$ cat config.mk
export PLATFORM = ihp-sg13g2
export DESIGN_NAME = fetch_pc_unit
export DESIGN_NICKNAME = d
export VERILOG_FILES = /design/src/rtl/fetch_pc_unit_pkg.sv /design/src/rtl/fetch_pc_unit_if_id_reg.sv /design/src/rtl/fetch_pc_unit.sv
export SDC_FILE = /design/constraint.sdc
export NUM_CORES = 1
export LEC_CHECK = 0
export ABC_AREA = 1
export BUFFER_PORTS_ARGS = -buffer_cell sg13g2_buf_2
export CAP_MARGIN = 10
export CORE_MARGIN = 22
export CORE_UTILIZATION = 30
export CTS_CLUSTER_SIZE = 5
export DETAILED_ROUTE_END_ITERATION = 8
export GPL_TIMING_DRIVEN = 0
export SYNTH_ARGS = -nofsm -noshare
export SYNTH_HDL_FRONTEND = slang
export SYNTH_SLANG_ARGS = --single-unit
$ cat constraint.sdc
create_clock -name CLK -period 1 [get_ports CLK]
set_input_delay 0 -clock CLK [delete_from_list [all_inputs] [get_ports CLK]]
set_output_delay 0 -clock CLK [all_outputs]
set_load 0.01 [all_outputs]
$ cat src/rtl/fetch_pc_unit_pkg.sv
// rtl/fetch_pc_unit_pkg.sv - shared types and constants for the instruction-fetch PC unit
package fetch_pkg;

    localparam int WORD_W = 32;

    typedef enum logic [1:0] {
        IDLE  = 2'd0,
        FETCH = 2'd1,
        HOLD  = 2'd2
    } state_t;

    typedef enum logic [1:0] {
        RD_NONE = 2'd0,
        RD_BR   = 2'd1,
        RD_JMP  = 2'd2,
        RD_EXC  = 2'd3
    } redir_t;

endpackage

$ cat src/rtl/fetch_pc_unit_if_id_reg.sv
// rtl/fetch_pc_unit_if_id_reg.sv - IF/ID pipeline register with load enable and clear-valid
module if_id_reg
    import fetch_pkg::*;
(
    input  logic              i_clk,
    input  logic              i_rst_n,
    input  logic              i_load,
    input  logic              i_clr_valid,
    input  logic [WORD_W-1:0] i_pc,
    input  logic [WORD_W-1:0] i_pc4,
    input  logic [WORD_W-1:0] i_instr,
    output logic [WORD_W-1:0] o_pc,
    output logic [WORD_W-1:0] o_pc4,
    output logic [WORD_W-1:0] o_instr,
    output logic              o_valid
);

    logic [WORD_W-1:0] r_pc;
    logic [WORD_W-1:0] r_pc4;
    logic [WORD_W-1:0] r_instr;
    logic              r_valid;

    // Clear-valid wins over load so a flush can never be overwritten by a same-cycle fill
    always_ff @(posedge i_clk) begin
        if (!i_rst_n) begin
            r_pc    <= '0;
            r_pc4   <= '0;
            r_instr <= '0;
            r_valid <= 1'b0;
        end else if (i_clr_valid) begin
            r_valid <= 1'b0;
        end else if (i_load) begin
            r_pc    <= i_pc;
            r_pc4   <= i_pc4;
            r_instr <= i_instr;
            r_valid <= 1'b1;
        end
    end

    assign o_pc    = r_pc;
    assign o_pc4   = r_pc4;
    assign o_instr = r_instr;
    assign o_valid = r_valid;

endmodule

$ cat src/rtl/fetch_pc_unit.sv
// rtl/fetch_pc_unit.sv - PC register, next-PC select, stall buffer and fetch FSM
module fetch_pc_unit
    import fetch_pkg::*;
#(
    parameter logic [31:0] RESET_PC = 32'h0000_0000,
    parameter logic [31:0] EXC_PC   = 32'h0000_0080
) (
    input  logic        CLK,
    input  logic        RST_N,
    output logic [31:0] PC_OUT,
    input  logic [31:0] PC_PLUS4,
    input  logic        BR_TAKEN,
    input  logic [31:0] BR_TARGET,
    input  logic        JMP,
    input  logic [31:0] JMP_TARGET,
    input  logic        EXC,
    input  logic        STALL,
    output logic        IMEM_REQ,
    output logic [31:0] IMEM_ADDR,
    input  logic [31:0] IMEM_RDATA,
    input  logic        IMEM_ACK,
    output logic [31:0] IF_ID_PC,
    output logic [31:0] IF_ID_PC4,
    output logic [31:0] IF_ID_INSTR,
    output logic        IF_ID_VALID
);

    state_t            r_state;
    logic [WORD_W-1:0] r_pc;
    logic [WORD_W-1:0] r_buf;
    logic [WORD_W-1:0] r_buf_pc4;

    redir_t            w_redir_sel;
    logic [WORD_W-1:0] w_redir_target;
    logic              w_redirect;
    logic              w_load;
    logic              w_clr_valid;
    logic [WORD_W-1:0] w_ld_pc4;
    logic [WORD_W-1:0] w_ld_instr;

    // Redirect priority: exception, then jump, then branch
    always_comb begin
        w_redir_sel    = RD_NONE;
        w_redir_target = r_pc;
        if (EXC) begin
            w_redir_sel    = RD_EXC;
            w_redir_target = EXC_PC;
        end else if (JMP) begin
            w_redir_sel    = RD_JMP;
            w_redir_target = JMP_TARGET;
        end else if (BR_TAKEN) begin
            w_redir_sel    = RD_BR;
            w_redir_target = BR_TARGET;
        end
    end

    // Redirects only take effect once the FSM has left IDLE
    always_comb begin
        w_redirect = (r_state != IDLE) && (w_redir_sel != RD_NONE);
    end

    // IF/ID fill and flush control; HOLD replays the buffered word, FETCH forwards memory data
    always_comb begin
        w_load      = 1'b0;
        w_clr_valid = 1'b0;
        w_ld_pc4    = PC_PLUS4;
        w_ld_instr  = IMEM_RDATA;
        if (w_redirect) begin
            w_clr_valid = 1'b1;
        end else begin
            case (r_state)
                FETCH: begin
                    if (IMEM_ACK && !STALL) begin
                        w_load = 1'b1;
                    end else if (!IMEM_ACK && !STALL) begin
                        w_clr_valid = 1'b1;
                    end
                end
                HOLD: begin
                    w_ld_pc4   = r_buf_pc4;
                    w_ld_instr = r_buf;
                    if (!STALL) begin
                        w_load = 1'b1;
                    end
                end
                default: begin
                    w_load      = 1'b0;
                    w_clr_valid = 1'b0;
                end
            endcase
        end
    end

    // Fetch FSM with PC register and stall buffer
    always_ff @(posedge CLK) begin
        if (!RST_N) begin
            r_state   <= IDLE;
            r_pc      <= RESET_PC;
            r_buf     <= '0;
            r_buf_pc4 <= '0;
        end else begin
            case (r_state)
                IDLE: begin
                    r_state <= FETCH;
                end
                FETCH: begin
                    if (w_redirect) begin
                        r_pc    <= w_redir_target;
                        r_state <= FETCH;
                    end else if (IMEM_ACK && !STALL) begin
                        r_pc <= PC_PLUS4;
                    end else if (IMEM_ACK && STALL) begin
                        r_buf     <= IMEM_RDATA;
                        r_buf_pc4 <= PC_PLUS4;
                        r_state   <= HOLD;
                    end
                end
                HOLD: begin
                    if (w_redirect) begin
                        r_pc      <= w_redir_target;
                        r_buf     <= '0;
                        r_buf_pc4 <= '0;
                        r_state   <= FETCH;
                    end else if (!STALL) begin
                        r_pc    <= r_buf_pc4;
                        r_state <= FETCH;
                    end
                end
                default: begin
                    r_state <= IDLE;
                end
            endcase
        end
    end

    if_id_reg u_if_id_reg (
        .i_clk       (CLK),
        .i_rst_n     (RST_N),
        .i_load      (w_load),
        .i_clr_valid (w_clr_valid),
        .i_pc        (r_pc),
        .i_pc4       (w_ld_pc4),
        .i_instr     (w_ld_instr),
        .o_pc        (IF_ID_PC),
        .o_pc4       (IF_ID_PC4),
        .o_instr     (IF_ID_INSTR),
        .o_valid     (IF_ID_VALID)
    );

    assign PC_OUT    = r_pc;
    assign IMEM_ADDR = r_pc;
    assign IMEM_REQ  = (r_state == FETCH);

endmodule

; ---- Word level (Yosys, flattened, before mapping)
; Cells that the tools add are included.
[classes]
eq_ne = 10
n_mux = 38
bitwise_logic = 2
n_reduce_logical = 15
[ops]
columns = op, count
row1 = $mux W32, 18
row2 = $pmux W32 S2, 3
row3 = $mux W2, 7
row4 = $mux W1, 8
row5 = $ne A2 B2 Y1 const B, 3
row6 = $ne A3 B1 Y1 const B, 2
row7 = $ne A3 B3 Y1 const B, 2
row8 = $pmux W2 S3, 1
row9 = $reduce_and A3 Y1, 2
row10 = $reduce_bool A2 Y1, 3
row11 = $reduce_and A5 Y1, 1
row12 = $logic_and A1 B1 Y1, 4
row13 = $eq A2 B1 Y1 const B, 1
row14 = $eq A2 B2 Y1 const B, 1
row15 = $logic_not A1 Y1, 2
row16 = $logic_not A2 Y1, 1
row17 = $ne A2 B1 Y1 const B, 1
row18 = $not A1 Y1, 2
row19 = $pmux W1 S2, 1
row20 = $reduce_and A2 Y1, 1
row21 = $reduce_or A2 Y1, 1
[word_totals]
ff_bits = 195
inputBits = 135
output_inout_bits = 162
word_cells = 73

; ---- Depth between registers and ports, before layout
; Gate-level depths: netlist (run 1).
[logic_depth]
ltp_word = 8
mapped_depth = 12
depth_no_buf = 9

; ---- By module
; From an unflattened synthesis (run 1), not the netlist that was laid out.
[hier_totals]
cells_unflattened = 1656
hier_area_um2 = 22698.1
[modules_own_cells]
columns = module, n_inst, cells_per_inst, area_each_um2, seq_area_each_um2
row1 = fetch_pc_unit, 1, 1039, 12753.4, 4800.9
row2 = if_id_reg, 1, 617, 9944.7, 4751.9

; ---- Worst setup path before layout (run 1)
; No wires, ideal clock.
[synth_path]
path_type = register to register
startpoint = reg r_state[0]
endpoint = reg r_buf_pc4[13]
setup_ns = 0.126
arrival_ns = 0.938
required_time_ns = 0.874
slack_ns = -0.064
path_stages_with_launch = 12
path_buffers = 3
synth_period_minus_slack_ns = 1.064
cell_sequence = dfrbpq_1 -> inv_4 -> nor2_2 -> nor2b_2 -> buf_8 -> nand2_2 -> nand2_2 -> buf_8 -> inv_8 -> buf_8 -> nand2_1 -> a21oi_1
[synth_between]
elab_cells_between_ends = 11
cone_classes = eq/ne (6) / mux (1) / reduce/logical (4)
[synth_rtl]
columns = item, line
row1 = "start, declared", fetch_pc_unit.sv:28  ; state_t r_state;
row2 = "start signal, assigned", fetch_pc_unit.sv:97  ; r_state <= IDLE;
row3 = "start signal, assigned", fetch_pc_unit.sv:104  ; r_state <= FETCH;
row4 = "start signal, assigned", fetch_pc_unit.sv:109  ; r_state <= FETCH;
row5 = $eq A2 B1 Y1 (*), -
row6 = via IMEM_REQ, fetch_pc_unit.sv:18  ; output logic IMEM_REQ,
row7 = "$ne A2 B1 Y1 (no line), or another cell as far along", -
row8 = $reduce_and A5 Y1 (no line), -
row9 = "end signal, assigned", fetch_pc_unit.sv:100  ; r_buf_pc4 <= '0;
row10 = "end signal, assigned", fetch_pc_unit.sv:114  ; r_buf_pc4 <= PC_PLUS4;
row11 = "end signal, assigned", fetch_pc_unit.sv:122  ; r_buf_pc4 <= '0;
row12 = "end, declared", fetch_pc_unit.sv:31  ; logic [WORD_W-1:0] r_buf_pc4;
; Mark *: on every way through the listed nets, which the timed path passes. The rest lies on a longest branch.
; A chain may end at the register's enable or synchronous reset.

; ---- Final worst setup path (run 1)
[layout_path]
startpoint = reg r_state[1]
endpoint = reg u_if_id_reg.r_pc[28], in the netlist u_if_id_reg.o_pc[28]
[layout_between]
elab_chain_len = 5
elab_cells_between_ends = 10
cone_classes = eq/ne (2) / mux (4) / bitwise (1) / reduce/logical (3)
[layout_lines]
columns = item, line
row1 = $eq A2 B1 Y1 or $reduce_bool A2 Y1 (tied branches), "fetch_pc_unit.sv:71, fetch_pc_unit.sv:59"
row2 = $mux W1 or $logic_and A1 B1 Y1 (tied branches), "fetch_pc_unit.sv:71, fetch_pc_unit.sv:59"
row3 = $mux W1, fetch_pc_unit.sv:68  ; if (w_redirect) begin
row4 = $not A1 Y1 (no line), -
row5 = $reduce_and A2 Y1 (no line) (*), -
row6 = "end signal, assigned", fetch_pc_unit_if_id_reg.sv:33  ; r_pc <= i_pc;
row7 = "end, declared", fetch_pc_unit_if_id_reg.sv:18  ; logic [WORD_W-1:0] r_pc;
; Every way passes the cells marked *; elsewhere a longest branch is shown, timed or not.

==> flow_summary.ini, run 1 <==
[status]
outcome = finished, violations left
failed_checks = negative hold slack, max-fanout violations, negative setup slack

[yosys]
syn-cell-area_um2 = 21000
ys_seq_elements = 195
synth-main-ff-cell = dfrbpq_1
synth_area_per_cell_um2 = 14.4
yosysSeqAreaShare = 0.454
yosys_warnings = 1
syn_inst = 1460
synth_cell_types = 26

[floorplan]
dieArea_um2 = 95400
die_h_um = 309
row_count = 69
core-area_um2 = 69000
tap_cells = 0
fp.dieW_um = 309
initial_core_util = 0.305
ios = 297

[critical_path]
crit_type = register to register
critPathTopFamily = buffers and inverters
path_cells = buf_2, nor2_2, nand2b_2, nand2_2, buf_8, buf_16, buf_16, buf_2, buf_16, buf_16, a21oi_1
critPathLaunchType = register
cp_num_buf_inv = 7
end_kind = register
max_stage_delay_ns = 0.20
crit_top_cell = buf_16
cp.arrival_ns = 1.52
critPathRequiredTime_ns = 1.25
crit_path_max_fanout = 8
slowest_stage = dfrbpq_2

[timing]
min_period_ns = 1.27
finClkSkew_ns = 0.00584
setup_viol = 193
setup-tns-final_ns = -40.11
finalWorstSetupSlack_ns = -0.265
drv_fanout = 1
finalHoldViolCount = 1
relSlewSlack = 0.868
fmax_mhz = 790
min_period_over_period = 1.27
worst_slew_pin_slew_ns = 0.330
rsz0062_at_grt = yes
holdWs_ns = -0.0212
maxSlewViolCount = 0

[grt]
gr-total-overflow = 0
grt_use_total = 0.0913
antenna_found_initial = 0
grt_pass1_wl_mm = 96.5
grt_max_degree = 17
first_global_vias = 12500

[power_and_ir_drop]
ir_drop_mv = 13.3
powerDensity_nw_per_um2 = 616
p_leak_nw = 2500

[routing]
drt-metal2-wl_mm = 36.3
top_layer = Metal5
wl_metal3_mm = 29.2
detail_route.wirelength_mm = 68.5
num_vias = 12200
drc = 0
wl_metal4_mm = 2.95
post_drt_via_cell_ratio = 5.37
wl_per_cell_um = 30.1
ant_nets = 0
first_pass_iters = 6
drt_iter0_drc = 705

[cells_and_area]
num-nets-final = 2409
diodes = 0
nFillCells = 3965
drive_gt1_frac = 0.420
syn_to_final_growth_pct = 60.4
fin_cells = 2277
post-route-cell-area_um2 = 33700

[place]
dp.cells = 2049
dpl_cell_area_um2 = 26000
gp_congestion = 0.524
io_buffers = 294
dp_hpwl_mm = 52.9
post-place-ws_ns = -0.964

[clock_tree]
cts_buffers = 49
clk_latency_ns = 0.38
h-tree-depth = 5
clock_path_buffers = 3
cts_tree = done
cts-root-buf = buf_8
cts_sinks = 195
cts.clk_slew.worst_paths_ns = 0.03

[run]
maxCapViolCount = 0

[hold_path]
hp-class = input port to register
-- area by class of cell --
class	count	area (um^2)	share of cell area
Buffer	133	2330	0.0690
Clock buffer	51	1520	0.0450
Clock inverter	3	16.3	0.000484
Inverter	77	484	0.0144
Multi-Input combinational cell	1052	10500	0.311
Sequential cell	195	9560	0.283
Tie cell	195	1420	0.0419
Timing Repair Buffer	571	7930	0.235
-- power breakdown --
part,switching (mW),internal (mW)
combinational,1.26,1.26
clock,2.57,4.79
sequential,0.129,10.8
-- worst paths after layout --
path         slack (ns)                        startpoint  cells past startpoint                                end
max               -0.27           r_state[1]$_SDFFE_PN0P_                     11  u_if_id_reg.o_pc[28]$_SDFFE_PN0P_
min               -0.02                          BR_TAKEN                      6            r_state[1]$_SDFFE_PN0P_
max reg2reg       -0.27           r_state[1]$_SDFFE_PN0P_                     11  u_if_id_reg.o_pc[28]$_SDFFE_PN0P_
min reg2reg        0.28  u_if_id_reg.o_pc[3]$_SDFFE_PN0P_                      2   u_if_id_reg.o_pc[3]$_SDFFE_PN0P_
-- cell usage in the layout, fill, tap and decap left out, types with 91 or more instances in the layout --
cell	count
dlygate4sd3_1	100
dfrbpq_1	193
nand2_1	215
tiehi	195
buf_2	328
nor2_1	108
o21ai_1	131
nor2_2	91
nand2_2	143
buf_1	139
-- cells in the mapped netlist, types with 28 or more instances --
cell type / count / area share
nand2_1: 317 / 0.11
dfrbpq_1: 195 / 0.45
nor2_1: 166 / 0.057
o21ai_1: 131 / 0.056
nor2b_1: 109 / 0.047
a21oi_1: 99 / 0.043
inv_1: 69 / 0.018
buf_1: 65 / 0.022
nand2_2: 41 / 0.021
nand3_1: 36 / 0.016
nor3_2: 36 / 0.028
nor2_2: 33 / 0.017
nor3_1: 29 / 0.013
buf_8: 28 / 0.031
-- metrics by stage --
step                      total power [mW]   util
after floorplan                       12.0      -
after global placement                12.8  0.366
after detailed placement              12.9  0.377
after CTS                             20.8  0.476
after global routing                  21.4  0.489
final                                 20.8  0.489
-- worst min-delay path, delay by kind of cell --
kind                   cells  cell delay [ns]
AOI/OAI and AO/OA          1             0.06
buffers and inverters      1             0.07
and+or+nand+nor            4             0.19
-- flip-flops by register name (all words and copies together), names as in the netlist --
register and cells:
IMEM_ADDR 32, r_buf 32, r_buf_pc4 32, u_if_id_reg.o_instr 32, u_if_id_reg.o_pc4 32, u_if_id_reg.o_pc 32, r_state 2, u_if_id_reg.o_valid 1
-- per-layer routing --
metal,GRT usage,vias to the layer above
Metal5,0,-
Metal4,0.00488,4
Metal3,0.142,364
Metal2,0.228,5667
Metal1,-,6201
-- what timing repair did --
item	CTS	global route
setup endpoints to repair	193	193
gates resized for setup	447	114
hold endpoints to repair	163	3
setup buffers	62	19
hold buffers	99	1
pin swaps	117	95
-- logic make-up after synthesis --
family	synth area share
AND/OR/NAND/NOR	0.340
other	0.000345
AO/OA/AOI/OAI	0.0997
flip-flops	0.454
buffers and inverters	0.106
(Power assumes the default switching activity.)
==> run 2, diff against run 1 <==
--- a/config.mk
+++ b/config.mk
@@ -5,7 +5,6 @@
 export SDC_FILE = /design/constraint.sdc
 export NUM_CORES = 1
 export LEC_CHECK = 0
-export ABC_AREA = 1
 export BUFFER_PORTS_ARGS = -buffer_cell sg13g2_buf_2
 export CAP_MARGIN = 10
 export CORE_MARGIN = 22
==> run 2 against run 1 <==
The run ends with max-fanout violations, negative setup slack unresolved. Synthesized cell count decreased by 28%. Fmax down 6.2%. Combinational power decreased by 17%. Routed wire length shrank 5.7%. Largest power group unchanged. Highest routed layer unchanged.
==> flow_summary.ini, run 2 <==
[yosys]
synth_xor_area_frac = 0.000843
synth_area_per_cell_um2 = 16.3
yosysMostFrequentCell = a21oi_1
synthMuxAreaShare = 0.00105
yosys.area_share.simple = 0.104
synth_comb_area_leader = compound AO/OA/AOI/OAI gates
synth-main-ff-cell = dfrbpq_1
synth_common_cells = a21oi_1 (198), dfrbpq_1 (195), nand2_1 (167)
synth-compound-area-share = 0.246
synth_top_area_share = 0.555
synth_cell_types = 29
yosysSeqAreaShare = 0.555
ys_seq_elements = 195
syn-cell-area_um2 = 17200
synth_top_area_cell = dfrbpq_1
syn_inst = 1053
synthTopCellsByArea = dfrbpq_1 (56%), a21oi_1 (10%), o21ai_1 (8.6%), nand2_1 (7.0%), a221oi_1 (5.3%)
yosys_warnings = 1

[critical_path]
slowest_stage = dfrbpq_2
crit_type = register to register
r2r_start = r_state[0]$_SDFFE_PN0P_
worstReg2RegEnd = r_buf_pc4[7]$_SDFFE_PN0P_
cp.arrival_ns = 1.60
crit_path_max_fanout = 8
rrSetupSlack_ns = -0.35
critPathRequiredTime_ns = 1.25
path_cells = buf_8, buf_16, nand4_1, o21ai_1, buf_8, buf_16, buf_16, buf_16, buf_16, o21ai_1
end_kind = register
crit_top_cell = buf_16
critPathLaunchType = register
max_stage_delay_ns = 0.23
r2r_cells = 10

[hold_path]
hold_start = EXC
hold_depth = 6
hold_end = r_state[0]$_SDFFE_PN0P_
hp-class = input port to register

[clock_tree]
cts.clk_slew.worst_paths_ns = 0.03
cts_sinks = 195
clk_latency_ns = 0.39
clock_path_buffers = 3
h-tree-depth = 5
cts-root-buf = buf_8
cts_tree = done
cts_buffers = 49

[place]
gp_congestion = 0.594
dpl_cell_area_um2 = 22100
dp_hpwl_mm = 45.8
io_buffers = 293

[routing]
ant_nets = 0
detail_route.wirelength_mm = 64.6
first_pass_iters = 5
drt_iter0_drc = 858
post_drt_via_cell_ratio = 5.83
num_vias = 11100
wl_metal4_mm = 4.49
drc = 0
drt-metal2-wl_mm = 33.2
wl_metal3_mm = 26.9
wl_per_cell_um = 34.1

[timing]
min_period_over_period = 1.35
relSlewSlack = 0.858
finalWorstSetupSlack_ns = -0.349
finalHoldViolCount = 0
finClkSkew_ns = 0.0228
min_period_ns = 1.35
rsz0062_at_grt = yes
maxSlewViolCount = 0
worst_slew_pin_slew_ns = 0.357
setup_viol = 194
drv_fanout = 1
fmax_mhz = 741

[cells_and_area]
syn_to_final_growth_pct = 77.9
diodes = 0
layout_commonest_cell = buf_2
ff_latch_area_um2 = 9560
drive_gt1_frac = 0.372
post-route-cell-area_um2 = 30600
layout_common_cells = buf_2 (327), tiehi (195), dfrbpq_1 (192), o21ai_1 (163), dlygate4sd3_1 (134)
multiInputGateArea_um2 = 6920
finish.utilization = 0.538
num-nets-final = 2029
nFillCells = 2913

[grt]
busiest_layer = Metal2
grt_use_metal4 = 0.00690
gr-total-overflow = 0
use_metal3 = 0.152
first_global_vias = 11000
metal2_usage = 0.253
grt_max_degree = 17
grt_use_total = 0.100
antenna_found_initial = 0
grt_pass1_wl_mm = 89.8

[floorplan]
core-area_um2 = 56900
row_count = 63
initial_core_util = 0.302
fp.dieW_um = 284
die_h_um = 284
ios = 297
tap_cells = 0
dieArea_um2 = 80400

[run]
maxCapViolCount = 0

[status]
failed_checks = max-fanout violations, negative setup slack
outcome = finished, violations left

[power_and_ir_drop]
p_leak_nw = 1990
powerDensity_nw_per_um2 = 665
ir_drop_mv = 10.1
-- run 2: where the power goes --
group          internal (mW)  switching, mW
clock                   4.76           2.62
sequential              10.8          0.117
combinational           1.16          0.934
-- run 2: area by class of cell --
class,count,area share
flip-flops and latches,195,0.312
repair buffers,609,0.288
multi-input cells,654,0.226
plain buffers,119,0.0659
clock buffers,49,0.0491
tie cells,195,0.0462
inverters,71,0.0126
clock inverters,3,0.000533
-- run 2: repair_timing --
| action | 4_1_cts | 5_1_grt |
|---|---|---|
| hold buffers | 132 | 2 |
| hold endpoints to repair | 163 | 1 |
| pin swaps | 89 | 86 |
| setup buffers | 56 | 41 |
| endpoints found under the setup margin | 194 | 196 |
| gates resized for setup | 397 | 152 |
-- run 2: per-stage QoR --
stage	power [mW]	std cells	setup WS (ns)	TNS, ns	hold WS [ns]
after global placement	12.1	1540	-0.436	-49.81	0.169
after floorplan	11.5	1247	-0.0115	-0.756	0.0850
after global routing	20.9	1895	-0.438	-61.84	-0.00293
after CTS	20.2	1862	-0.246	-33.00	-0.107
after detailed placement	12.2	1629	-1.04	-148.74	0.171
final	20.4	1895	-0.349	-48.46	0.0273
-- run 2: layer usage --
metal   share of wire  vias up
Metal5        0.00080        -
Metal4          0.069        6
Metal3           0.42      552
Metal2           0.51     5187
Metal1              -     5309
-- run 2: cells by family (layout without fill, tap and decap cells) --
| family | after synthesis | count (layout) |
|---|---|---|
| mux | 1 | 1 |
| xor+xnor | 1 | 1 |
| flops | 195 | 195 |
| buf+inv | 203 | 851 |
| compound gates | 427 | 427 |
| other cells | 1 | 195 |
| simple gates | 225 | 225 |
-- run 2: worst max-delay path: cells and delay by family (launching register included) --
kind / cells / cell delay [ns]
AOI/OAI and AO/OA: 2 / 0.26
DFF: 1 / 0.23
and+or+nand+nor: 1 / 0.14
buffers and inverters: 7 / 0.60
-- run 2: worst max path at each step --
stage                       startpoint                           endpoint  cells after the start
3_5_place_dp                       JMP          r_buf_pc4[7]$_SDFFE_PN0P_                     11
6_report       r_state[0]$_SDFFE_PN0P_          r_buf_pc4[7]$_SDFFE_PN0P_                     10
3_3_place_gp   r_state[0]$_SDFFE_PN0P_  u_if_id_reg.o_pc[17]$_SDFFE_PN0P_                      8
4_1_cts        r_state[1]$_SDFFE_PN0P_         IMEM_ADDR[18]$_SDFFE_PN0P_                      9
5_1_grt        r_state[0]$_SDFFE_PN0P_         IMEM_ADDR[17]$_SDFFE_PN0P_                     10
2_1_floorplan  r_state[0]$_SDFFE_PN0P_         IMEM_ADDR[10]$_SDFFE_PN0P_                      8
